**src/rtl/hazard_stall_if.sv**
```systemverilog
// -----------------------------------------------------------------------------
// hazard_stall_if
//   Bundles the signals exchanged between the 5-stage MIPS pipeline and the
//   hazard/stall controller that sits beside the ID stage.
//
//   master : pipeline side. Drives the ID/EX/MEM status, receives the hold and
//            flush controls.
//   slave  : controller side. Receives the status, drives the controls.
//
//   Status (master -> slave)
//     id_rs, id_rt   ID source registers
//     id_uses_rt     ID instruction reads rt
//     ex_rd          EX destination register (rt for lw)
//     ex_mem_read    EX instruction is a load
//     branch_taken   EX branch resolved taken this cycle
//     mem_busy       data memory not ready; MEM must hold
//   Controls (slave -> master)
//     pc_write, if_id_write, if_id_flush, id_ex_bubble, pipe_freeze,
//     stall_active
// -----------------------------------------------------------------------------
interface hazard_stall_if #(
    parameter int REG_W = 5
);
    logic [REG_W-1:0] id_rs;
    logic [REG_W-1:0] id_rt;
    logic             id_uses_rt;
    logic [REG_W-1:0] ex_rd;
    logic             ex_mem_read;
    logic             branch_taken;
    logic             mem_busy;

    logic             pc_write;
    logic             if_id_write;
    logic             if_id_flush;
    logic             id_ex_bubble;
    logic             pipe_freeze;
    logic             stall_active;

    modport master (
        output id_rs, id_rt, id_uses_rt, ex_rd, ex_mem_read, branch_taken, mem_busy,
        input  pc_write, if_id_write, if_id_flush, id_ex_bubble, pipe_freeze, stall_active
    );

    modport slave (
        input  id_rs, id_rt, id_uses_rt, ex_rd, ex_mem_read, branch_taken, mem_busy,
        output pc_write, if_id_write, if_id_flush, id_ex_bubble, pipe_freeze, stall_active
    );
endinterface

```
**src/rtl/hazard_stall_controller.sv**
```systemverilog
// -----------------------------------------------------------------------------
// hazard_stall_controller
//   Owns every pipeline hold and flush control of the 5-stage MIPS pipeline.
//   Detects load-use hazards in the same cycle they appear and inserts exactly
//   LOAD_LAT bubbles per hazard, flushes IF/ID on a taken branch, freezes the
//   back half of the pipe while data memory is busy, and never treats $0 as a
//   dependency.
//
//   Parameters
//     REG_W     register-address width
//     LOAD_LAT  load-use bubbles per hazard (1..15)
//     CNT_W     stall-counter width, must hold LOAD_LAT-1
//
//   Ports
//     clk        pipeline clock, rising edge
//     rst_n      asynchronous active-low reset
//     hz         hazard_stall_if.slave (status in, hold/flush controls out)
//
//   Optional feature, macro HAZARD_PERF_CNT_EN:
//     perf_clr      in   1   synchronous clear of both counters
//     perf_stalls   out  16  saturating count of stall_active cycles
//     perf_flushes  out  16  saturating count of branch flush cycles
//   Without the macro these ports and counters do not exist.
//
//   Outputs are combinational from the registered state and the current
//   inputs; only the FSM state and the stall counter are registered.
// -----------------------------------------------------------------------------
module hazard_stall_controller #(
    parameter int REG_W    = 5,
    parameter int LOAD_LAT = 1,
    parameter int CNT_W    = 4
) (
    input  logic                clk,
    input  logic                rst_n,
    hazard_stall_if.slave       hz
`ifdef HAZARD_PERF_CNT_EN
    ,
    input  logic                perf_clr,
    output logic [15:0]         perf_stalls,
    output logic [15:0]         perf_flushes
`endif
);

    typedef enum logic {
        RUN      = 1'b0,
        LU_STALL = 1'b1
    } state_t;

    // With a single bubble the hazard is fully covered by the RUN-state stall
    // cycle, so the FSM never needs to leave RUN.
    localparam bit MULTI_CYCLE = (LOAD_LAT > 1);

    state_t           state_q;
    logic [CNT_W-1:0] cnt_q;

    logic lu_hit;
    logic pc_write;
    logic if_id_write;
    logic if_id_flush;
    logic id_ex_bubble;
    logic pipe_freeze;
    logic stall_active;

    // $0 is hard-wired to zero, so a load targeting it creates no dependency.
    always_comb begin
        lu_hit = hz.ex_mem_read
               && (hz.ex_rd != '0)
               && ((hz.ex_rd == hz.id_rs)
                   || (hz.id_uses_rt && (hz.ex_rd == hz.id_rt)));
    end

    // Control outputs. Priority: reset > mem_busy > branch_taken > load-use > pass.
    always_comb begin
        pc_write     = 1'b1;
        if_id_write  = 1'b1;
        if_id_flush  = 1'b0;
        id_ex_bubble = 1'b0;
        pipe_freeze  = 1'b0;
        stall_active = 1'b0;

        if (!rst_n) begin
            pc_write     = 1'b0;
            if_id_write  = 1'b0;
            id_ex_bubble = 1'b1;
        end else if (hz.mem_busy) begin
            // Whole pipe holds; no bubble so the frozen EX/MEM contents survive.
            // A stall already underway is still in progress, only paused.
            pc_write     = 1'b0;
            if_id_write  = 1'b0;
            pipe_freeze  = 1'b1;
            stall_active = (state_q == LU_STALL);
        end else if (hz.branch_taken) begin
            if_id_flush  = 1'b1;
            id_ex_bubble = 1'b1;
        end else if ((state_q == LU_STALL) || lu_hit) begin
            // In LU_STALL the load has already left EX, so lu_hit is no longer
            // visible; the stall is driven by the state alone.
            pc_write     = 1'b0;
            if_id_write  = 1'b0;
            id_ex_bubble = 1'b1;
            stall_active = 1'b1;
        end
    end

    assign hz.pc_write     = pc_write;
    assign hz.if_id_write  = if_id_write;
    assign hz.if_id_flush  = if_id_flush;
    assign hz.id_ex_bubble = id_ex_bubble;
    assign hz.pipe_freeze  = pipe_freeze;
    assign hz.stall_active = stall_active;

    // Stall sequencer. A memory wait freezes state and counter so each busy
    // cycle stretches the stall by exactly one cycle. A taken branch aborts
    // any stall because the stalled ID instruction is on the wrong path.
    always_ff @(posedge clk or negedge rst_n) begin
        if (!rst_n) begin
            state_q <= RUN;
            cnt_q   <= '0;
        end else if (!hz.mem_busy) begin
            if (hz.branch_taken) begin
                state_q <= RUN;
                cnt_q   <= '0;
            end else begin
                case (state_q)
                    RUN: begin
                        if (lu_hit && MULTI_CYCLE) begin
                            state_q <= LU_STALL;
                            cnt_q   <= CNT_W'(LOAD_LAT - 1);
                        end
                    end
                    LU_STALL: begin
                        if (cnt_q == CNT_W'(1)) begin
                            state_q <= RUN;
                            cnt_q   <= '0;
                        end else begin
                            cnt_q   <= cnt_q - CNT_W'(1);
                        end
                    end
                    default: begin
                        state_q <= RUN;
                        cnt_q   <= '0;
                    end
                endcase
            end
        end
    end

`ifdef HAZARD_PERF_CNT_EN
    logic [15:0] perf_stalls_q;
    logic [15:0] perf_stalls_d;
    logic [15:0] perf_flushes_q;
    logic [15:0] perf_flushes_d;

    // Counters saturate at all-ones; clear overrides any increment.
    always_comb begin
        perf_stalls_d  = perf_stalls_q;
        perf_flushes_d = perf_flushes_q;
        if (perf_clr) begin
            perf_stalls_d  = '0;
            perf_flushes_d = '0;
        end else if (!hz.mem_busy) begin
            if (stall_active && (perf_stalls_q != 16'hFFFF)) begin
                perf_stalls_d = perf_stalls_q + 16'd1;
            end
            if (if_id_flush && (perf_flushes_q != 16'hFFFF)) begin
                perf_flushes_d = perf_flushes_q + 16'd1;
            end
        end
    end

    always_ff @(posedge clk or negedge rst_n) begin
        if (!rst_n) begin
            perf_stalls_q  <= '0;
            perf_flushes_q <= '0;
        end else begin
            perf_stalls_q  <= perf_stalls_d;
            perf_flushes_q <= perf_flushes_d;
        end
    end

    assign perf_stalls  = perf_stalls_q;
    assign perf_flushes = perf_flushes_q;
`endif

endmodule

```
**src/flat_wrapper.sv**
```systemverilog
// flat-port wrapper written by rule: the top's interface ports become plain ports
module hazard_stall_controller_flat 
#(
    parameter int REG_W    = 5,
    parameter int LOAD_LAT = 1,
    parameter int CNT_W    = 4
)
  (clk, rst_n, hz_id_rs, hz_id_rt, hz_id_uses_rt, hz_ex_rd, hz_ex_mem_read, hz_branch_taken, hz_mem_busy, hz_pc_write, hz_if_id_write, hz_if_id_flush, hz_id_ex_bubble, hz_pipe_freeze, hz_stall_active);
  hazard_stall_if #(.REG_W(REG_W)) hz_i ();
  input  logic clk;
  input  logic rst_n;
  input wire logic [$bits(hz_i.id_rs)-1:0] hz_id_rs;
  input wire logic [$bits(hz_i.id_rt)-1:0] hz_id_rt;
  input wire logic [$bits(hz_i.id_uses_rt)-1:0] hz_id_uses_rt;
  input wire logic [$bits(hz_i.ex_rd)-1:0] hz_ex_rd;
  input wire logic [$bits(hz_i.ex_mem_read)-1:0] hz_ex_mem_read;
  input wire logic [$bits(hz_i.branch_taken)-1:0] hz_branch_taken;
  input wire logic [$bits(hz_i.mem_busy)-1:0] hz_mem_busy;
  output wire logic [$bits(hz_i.pc_write)-1:0] hz_pc_write;
  output wire logic [$bits(hz_i.if_id_write)-1:0] hz_if_id_write;
  output wire logic [$bits(hz_i.if_id_flush)-1:0] hz_if_id_flush;
  output wire logic [$bits(hz_i.id_ex_bubble)-1:0] hz_id_ex_bubble;
  output wire logic [$bits(hz_i.pipe_freeze)-1:0] hz_pipe_freeze;
  output wire logic [$bits(hz_i.stall_active)-1:0] hz_stall_active;
  assign hz_i.id_rs = hz_id_rs;
  assign hz_i.id_rt = hz_id_rt;
  assign hz_i.id_uses_rt = hz_id_uses_rt;
  assign hz_i.ex_rd = hz_ex_rd;
  assign hz_i.ex_mem_read = hz_ex_mem_read;
  assign hz_i.branch_taken = hz_branch_taken;
  assign hz_i.mem_busy = hz_mem_busy;
  assign hz_pc_write = hz_i.pc_write;
  assign hz_if_id_write = hz_i.if_id_write;
  assign hz_if_id_flush = hz_i.if_id_flush;
  assign hz_id_ex_bubble = hz_i.id_ex_bubble;
  assign hz_pipe_freeze = hz_i.pipe_freeze;
  assign hz_stall_active = hz_i.stall_active;
  hazard_stall_controller #(.REG_W(REG_W), .LOAD_LAT(LOAD_LAT), .CNT_W(CNT_W)) u_core (.clk(clk), .rst_n(rst_n), .hz(hz_i));
endmodule
```
**config.mk**
```make
export PLATFORM = ihp-sg13g2
export DESIGN_NAME = hazard_stall_controller_flat
export DESIGN_NICKNAME = d
export VERILOG_FILES = /design/src/rtl/hazard_stall_if.sv /design/src/rtl/hazard_stall_controller.sv /design/src/flat_wrapper.sv
export SDC_FILE = /design/constraint.sdc
export NUM_CORES = 1
export LEC_CHECK = 0
export BUFFER_PORTS_ARGS = -buffer_cell sg13g2_buf_2
export CORE_AREA = 20 20 83 86
export DETAILED_ROUTE_END_ITERATION = 8
export DIE_AREA = 0 0 103 106
export SLEW_MARGIN = 20
export SYNTH_ARGS = -nofsm -noshare
export SYNTH_HDL_FRONTEND = slang
export SYNTH_SLANG_ARGS = --single-unit
```
**constraint.sdc**
```tcl
create_clock -name clk -period 1.1 [get_ports clk]
set_input_delay 0.055 -clock clk [delete_from_list [all_inputs] [get_ports clk]]
set_output_delay 0.055 -clock clk [all_outputs]
set_load 0.005 [all_outputs]
```
# Yosys cells after proc, flatten, opt, wreduce, memory -nomap -nowiden
# Cells that the tools add are included.
# op_classes
n_eq_ne,3
reduce_logical,8
muxes,22
magnitude_cmp,0
multipliers,0
bitwise_logic,1
div,0
shift,0
add_sub_neg,1
# ops
cell,n
1-bit two-way mux,19
4-bit two-way mux,3
5-bit == test,2
5-bit nonzero test,1
4-bit by 1-bit == test with 1-bit output (second input constant),1
4-bit by 1-bit subtractor with 4-bit output (second input constant),1
1-bit logical AND,3
1-bit logical OR,2
2-bit AND reduction,1
2-bit nonzero test,1
1-bit NOT,1
# word_totals
elab_cells,37
mem_bits_ro,0
mem_bits_rw,0
inputBits,21
register_bits,5
mem_count,0
output_inout_bits,6
latchBits,0

# Logic depth before layout (Yosys ltp)
# Gate-level depths: netlist (run 1).
# logic_depth
ltp_word,9
depth_mapped,6
ltp_nobuf,5

# Worst setup path after synthesis (run 1)
# No wires, ideal clock.
# synth_path
path_type,input port to output port
start,in hz_ex_rd[4]
end,out hz_pc_write
required_ns,1.045
path_buffers,1
arrival_time_ns,0.727
slack_ns,0.318
path_stages,5
cell_sequence,or4_1 o21ai_1 nor3_1 nor4_1 buf_1
# synth_via
elab_chain_len,9
elab_cells_between_ends,12
classes_between,eq/ne: 2; mux: 4; reduce/logical: 6
# synth_lines
element,line_no,rtl
start: declaration,flat_wrapper.sv:15,input wire logic [$bits(hz_i.ex_rd)-1:0] hz_ex_rd;
5-bit == test,hazard_stall_controller.sv:69,|| (hz.id_uses_rt && (hz.ex_rd == hz.id_rt)));
1-bit logical AND,hazard_stall_controller.sv:69,
1-bit logical OR,hazard_stall_controller.sv:69,
1-bit logical AND (*),hazard_stall_controller.sv:68,&& ((hz.ex_rd == hz.id_rs)
1-bit logical OR (*),hazard_stall_controller.sv:95,end else if ((state_q == LU_STALL) || lu_hit) begin
1-bit two-way mux (*) (4 in a row),--,
end: declaration,flat_wrapper.sv:19,output wire logic [$bits(hz_i.pc_write)-1:0] hz_pc_write;
# Every way passes the cells marked *; elsewhere a longest branch is shown, timed or not.

# Worst setup path after layout (run 1)
# layout_path
start,in hz_ex_rd[0]
end,out hz_stall_active
# layout_via
elab_chain_len,9
elab_cells_between_ends,12
classes_between,eq/ne: 2; mux: 4; reduce/logical: 6
# layout_lines
element,line_no,rtl
5-bit == test,hazard_stall_controller.sv:69,
1-bit logical AND,hazard_stall_controller.sv:69,
1-bit logical OR,hazard_stall_controller.sv:69,
1-bit logical AND (*),hazard_stall_controller.sv:68,
1-bit logical OR (*),hazard_stall_controller.sv:95,
1-bit two-way mux (*),hazard_stall_controller.sv:95,
1-bit two-way mux (*),hazard_stall_controller.sv:92,end else if (hz.branch_taken) begin
1-bit two-way mux (*),hazard_stall_controller.sv:85,end else if (hz.mem_busy) begin
1-bit two-way mux (*),hazard_stall_controller.sv:81,if (!rst_n) begin
end: declaration,flat_wrapper.sv:24,output wire logic [$bits(hz_i.stall_active)-1:0] hz_stall_active;
# Marks and branches as above.

==> results of run 1 <==
sequential cells by signal (all words and copies together) (netlist names):
| name | cells |
|---|---|
| u_core.state_q | 1 |
| u_core.cnt_q | 4 |
per-layer routing:
metal	part of all wire	global-route usage
Metal2	0.46	0.06023
Metal3	0.54	0.05234
Metal4	0	0
Metal5	0	0
power groups by stage:
stage / registers [mW] / logic, mW / clock network (mW)
floorplan: 0.271 / 0.0522 / 0
global placement: 0.272 / 0.0958 / 0
detailed placement: 0.273 / 0.0987 / 0
CTS: 0.270 / 0.0989 / 0.106
global route: 0.271 / 0.109 / 0.116
finish: 0.270 / 0.0983 / 0.102
worst paths after layout:
| check | from | end | slack [ns] | cells after the start |
|---|---|---|---|---|
| setup / recovery | hz_ex_rd[0] | hz_stall_active | 0.12 | 7 |
| hold / removal | hz_branch_taken | u_core.cnt_q[0]$_DFFE_PN0P_ | 0.11 | 2 |
| setup reg to reg | u_core.state_q$_DFFE_PN0N_ | u_core.cnt_q[3]$_DFFE_PN0P_ | 0.29 | 4 |
| hold reg to reg | u_core.state_q$_DFFE_PN0N_ | u_core.state_q$_DFFE_PN0N_ | 0.31 | 2 |
| max in group asynchronous | rst_n | u_core.cnt_q[1]$_DFFE_PN0P_ | 0.93 | 1 |
| min in group asynchronous | rst_n | u_core.cnt_q[3]$_DFFE_PN0P_ | 0.15 | 1 |
kinds of logic after synthesis:
family          count (synthesis)  synth area share
compound gates                 15            0.1856
flops                           5            0.3021
xor+xnor                       10            0.1790
simple gates                   22            0.2730
buf+inv                         8           0.06041
through the flow:
step                      utilization  setup WS [ns]  power (mW)  instance area (sq um)  instances
final                          0.2841         0.1227      0.4705                   1072         89
after detailed placement       0.2755         0.1370      0.3715                   1040         85
after floorplan                     -         0.3184      0.3231                  811.0         60
after CTS                      0.2841         0.1325      0.4747                   1072         89
after global routing           0.2841        0.09324      0.4963                   1072         89
after global placement         0.2755         0.1607      0.3681                   1040         85
area by class of cell:
class                      instances  area (sq um)
fill                             261          2702
timing repair buffer              28         250.4
clock buffer                       3         27.22
inverter                           5         27.22
sequential                         5         244.9
multi-input combinational         47         517.1
clock inverter                     1         5.443
worst reg2reg max path: cells and delay by family (launching register included):
family | cells | stage delay, ns
flops | 1 | 0.22
compound gates | 2 | 0.19
simple gates | 2 | 0.28
cells in the mapped netlist:
master    count
nor3_2        1
dfrbpq_1      5
nor4_1        1
buf_1         3
nor3_1        4
nor4_2        1
and2_1        1
inv_1         5
nand2b_1      1
xnor2_1       1
or3_1         2
o21ai_1       7
nand2_1       3
a221oi_1      1
nor2_1        6
a22oi_1       3
a21o_1        1
xor2_1        9
a21oi_1       3
or4_1         1
and3_1        1
==> run_results.csv, run 1 <==
group,metric,value,unit
clock_tree,cts-htree-levels,1,
cells_and_area,mostFrequentLayoutCell,"buf_2",
clock_tree,cts-root-buf,"buf_2",
floorplanning,die-height,106,microns
placed_design,dp_hpwl,1.770,mm
routing,wire_per_inst,22.97,microns
logic_synthesis,netlist_instances,60,
cells_and_area,area_delta_synth_final,32.21,%
floorplanning,dieArea,0.01092,sq mm
power_and_ir_drop,clockPowerShare,0.217,
sta,fin_crit_sh,0.8884,
power_and_ir_drop,intPower,0.3693,mW
logic_synthesis,yosys.area.top_type,"dfrbpq_1",
sta,min_period,0.9773,ns
setup_path,critical_path_arrival,0.92,ns
setup_path,crit_buf_inv,2,
cells_and_area,n_antenna_cell,0,
setup_path,cp_max_fo,3,
setup_path,cpMaxStageDelayCell,"or3_1",
power_and_ir_drop,pwr-share-seq,0.574,
clock_tree,cts.sinks,5,
clock_tree,path_clk_slew,0.04,ns
sta,tightest_slew,0.1672,ns
setup_path,startpoint_type,"primary input",
sta,tns,0,ns
power_and_ir_drop,p_comb_frac,0.209,
routing,vias_per_cell,5.416,
logic_synthesis,yosys-top-cells-area,"dfrbpq_1, xor2_1, o21ai_1",
floorplanning,num_rows,16,
global_routing,grt.total_usage,0.02794,
global_routing,grt_pass1_vias,505,
routing,first_iter_violations,23,
clock_tree,clk_latency,0.14,ns
cells_and_area,final_cell_mix,"buf_2, xor2_1, o21ai_1",
sta,rsz0062_at_grt,"no",
floorplanning,die_x,103,microns
routing,dr_wl_metal3,1.100,mm
logic_synthesis,avgSynthCellArea,13.52,sq um
run,maxCapViolations,0,
routing,drt-metal2-wl,944,microns
routing,first_pass_iters,3,
cells_and_area,drive_gt1_frac,0.3483,
logic_synthesis,synth-seq-area-share,0.3021,
min_path,holdCritPathClass,"in2reg",
clock_tree,cts_buffers,3,
setup_path,cp_common_cell,"buf_2",
sta,hold_slack,0.1075,ns
routing,finalWirelength,2.044,mm
power_and_ir_drop,p_sw_frac,0.2146,
sta,skew,0.002236,ns
floorplanning,initial_core_util,0.2149,
clock_tree,cts_buffer_depth,2,
floorplanning,core_area,0.003774,sq mm
logic_synthesis,syn_nets,81,
routing,drtAntennaViolNets,0,
sta,slew_violations,0,
setup_path,crit_family,"simple AND/OR/NAND/NOR gates",
floorplanning,taps,0,
setup_path,slowest_delay,0.17,ns
global_routing,antenna_found_initial,0,
logic_synthesis,ys.warnings.count,1,
clock_tree,postCtsSetupBuffers,0,
clock_tree,cts_resized,0,
setup_path,end_kind,"output pin",
routing,drcViolationCount,0,
placed_design,gp_congestion,0.5933,
power_and_ir_drop,power_density,438.8,mW/mm^2
global_routing,grt_pass1_wl,3.283,mm
run_status,status,"finished, final reports clean",
sta,hold_viol_final,0,
placed_design,io_buffers,26,
setup_path,path_cells,"buf_2, xor2_1, nor4_2, a22oi_1, or3_1, a221oi_1, buf_2",
power_and_ir_drop,power.switching,0.1010,mW
logic_synthesis,synth_top_area_share,0.3021,
sta,max_freq,1.023,GHz
floorplanning,ioPinCount,27,
sta,setup_viol,0,
global_routing,overflow,0,
routing,wl_metal4,0,microns
clock_tree,cts_hold_buf,0,
sta,max-slew-margin-rel,0.9333,
power_and_ir_drop,p_leak,172.7,nW
power_and_ir_drop,peakVddDrop,0.7983,mV
logic_synthesis,syn-cell-area,811.0,sq um
clock_tree,cts_tree,"done",
logic_synthesis,ys_ff_latch,5,
logic_synthesis,synth.distinct_cells,21,
global_routing,grt_start_max_net_pins,8,
cells_and_area,final_nets,111,
setup_path,critical_path_class,"in2out",
setup_path,required,1.04,ns
routing,vias,482,
sta,drv_fanout,0,
(Power assumes the default switching activity.)
==> inputs of run 2 (changes only) <==
- SETUP_SLACK_MARGIN: not set -> 0.15
==> run 2 against run 1 <==
Sequential power barely moved; non-clock buffer count is 4 higher; die area unchanged; register-to-register slack hardly changed.
==> run_results.csv, run 2 (synthesized netlist as in run 1, its figures left out) <==
group,metric,value,unit
placed_design,dpl_cell_area,0.001040,sq mm
routing,first_pass_iters,4,
cells_and_area,top_regs,"u_core.cnt_q x4, u_core.state_q x1",
floorplanning,num_rows,16,
floorplanning,die_x,103,microns
global_routing,grt_pass1_vias,503,
routing,finalWirelength,2.325,mm
global_routing,grt.total_usage,0.02832,
power_and_ir_drop,p_leak,167.5,nW
clock_tree,cts_buffer_depth,2,
floorplanning,taps,0,
cells_and_area,stdcell_area,0.001221,sq mm
setup_path,startpoint_type,"primary input",
setup_path,rr_worst_depth,4,
clock_tree,cts_tree,"done",
sta,hold_viol_final,0,
sta,tightest_slew,0.1606,ns
run,maxCapViolations,0,
min_path,hold_path_end,"u_core.cnt_q[3]$_DFFE_PN0P_",
min_path,holdCritStartpoint,"hz_branch_taken",
placed_design,gp_congestion,0.5933,
min_path,holdCritPathClass,"in2reg",
global_routing,antenna_found_initial,0,
setup_path,reg2reg_to,"u_core.cnt_q[3]$_DFFE_PN0P_",
clock_tree,cts-htree-levels,1,
setup_path,r2r_setup_slack,0.29,ns
cells_and_area,area_delta_synth_final,50.56,%
sta,skew,0.003247,ns
setup_path,required,1.04,ns
min_path,min_path_cells,2,
cells_and_area,final_nets,115,
routing,vias_per_cell,5.538,
power_and_ir_drop,power_density,406.2,mW/mm^2
sta,setup_viol,0,
sta,rsz0062_at_grt,"yes",
routing,drcViolationCount,0,
clock_tree,path_clk_slew,0.04,ns
placed_design,dp_hpwl,1.770,mm
placed_design,io_buffers,26,
cells_and_area,largest_reg_flops,4,
setup_path,critical_path_class,"in2out",
floorplanning,die-height,106,microns
setup_path,end_kind,"output pin",
sta,max-slew-margin-rel,0.9359,
routing,vias,515,
sta,drv_fanout,0,
clock_tree,cts_hold_buf,0,
run_status,status,"finished, final reports clean",
sta,fin_crit_sh,0.8693,
sta,max_freq,1.046,GHz
power_and_ir_drop,peakVddDrop,0.8826,mV
clock_tree,cts_buffers,3,
routing,wire_per_inst,25.00,microns
clock_tree,cts.sinks,5,
clock_tree,clk_latency,0.14,ns
routing,drtAntennaViolNets,0,
floorplanning,initial_core_util,0.2149,
global_routing,grt_pass1_wl,3.326,mm
floorplanning,core_area,0.003774,sq mm
cells_and_area,mostFrequentLayoutCell,"buf_2",
setup_path,critical_path_arrival,0.90,ns
global_routing,grt_start_max_net_pins,8,
cells_and_area,n_antenna_cell,0,
routing,first_iter_violations,29,
clock_tree,cts-root-buf,"buf_2",
sta,min_period,0.9562,ns
setup_path,reg2reg_from,"u_core.state_q$_DFFE_PN0N_",
floorplanning,ioPinCount,27,
floorplanning,dieArea,0.01092,sq mm
sta,slew_violations,0,
setup_path,cp_max_fo,3,
cells_and_area,top_register,"u_core.cnt_q",
sta,tns,0,ns
cells_and_area,drive_gt1_frac,0.3441,
global_routing,overflow,0,
cells_and_area,final_cell_mix,"buf_2, xor2_1, o21ai_1",
run 2: through the flow:
step           utilization  hold WS (ns)  std cells  worst slack (ns)  power (mW)
3_5_place_dp        0.2755        0.2565         85            0.1370      0.3715
4_1_cts             0.2995        0.1031         89            0.1410      0.4845
2_1_floorplan            -        0.1520         60            0.3184      0.3231
5_1_grt             0.3236        0.1022         93           0.09485      0.5204
6_report            0.3236        0.1073         93            0.1438      0.4959
3_3_place_gp        0.2755        0.2523         85            0.1607      0.3681
run 2: how the worst max path moves through the flow:
stage / startpoint / to / slack (ns) / depth (start not counted)
4_1_cts: hz_id_rt[2] / hz_stall_active / 0.14 / 7
6_report: hz_id_rt[0] / hz_id_ex_bubble / 0.14 / 8
5_1_grt: hz_ex_rd[4] / hz_id_ex_bubble / 0.09 / 7
2_1_floorplan: hz_ex_rd[4] / hz_pc_write / 0.32 / 5
3_5_place_dp: hz_ex_rd[0] / hz_stall_active / 0.14 / 7
3_3_place_gp: hz_ex_rd[0] / hz_stall_active / 0.16 / 7
run 2: report_power, final:
group | switching [mW] | total (mW) | internal (mW)
Sequential | 0.00871 | 0.270 | 0.261
Clock | 0.0465 | 0.103 | 0.0562
Combinational | 0.0507 | 0.123 | 0.0722
Total | 0.106 | 0.496 | 0.390
run 2: final cells by class:
type                            instances  area [sq um]
Clock inverter                          1         5.443
Inverter                                5         27.22
Timing Repair Buffer                   32         388.3
Fill cell                             252          2553
Multi-Input combinational cell         47         528.0
Sequential cell                         5         244.9
Clock buffer                            3         27.22
run 2: worst max-delay path, cell delays in order:
cell	delay, ns
buf_8	0.06
xor2_1	0.10
nor4_2	0.15
a22oi_1	0.12
buf_1	0.10
o21ai_1	0.11
a21o_1	0.13
buf_2	0.08
run 2: metal layers:
layer,vias up,routed length [microns],global-route usage
Metal2,234,1176,0.06207
Metal5,-,0,0
Metal3,4,1144,0.05234
Metal1,277,-,-
Metal4,0,5,0
run 2: timing repair:
action                     4_1_cts  5_1_grt
pin swaps                        7        8
gates resized for setup          4        4
setup buffers                    0        4
setup endpoints to repair        1        3
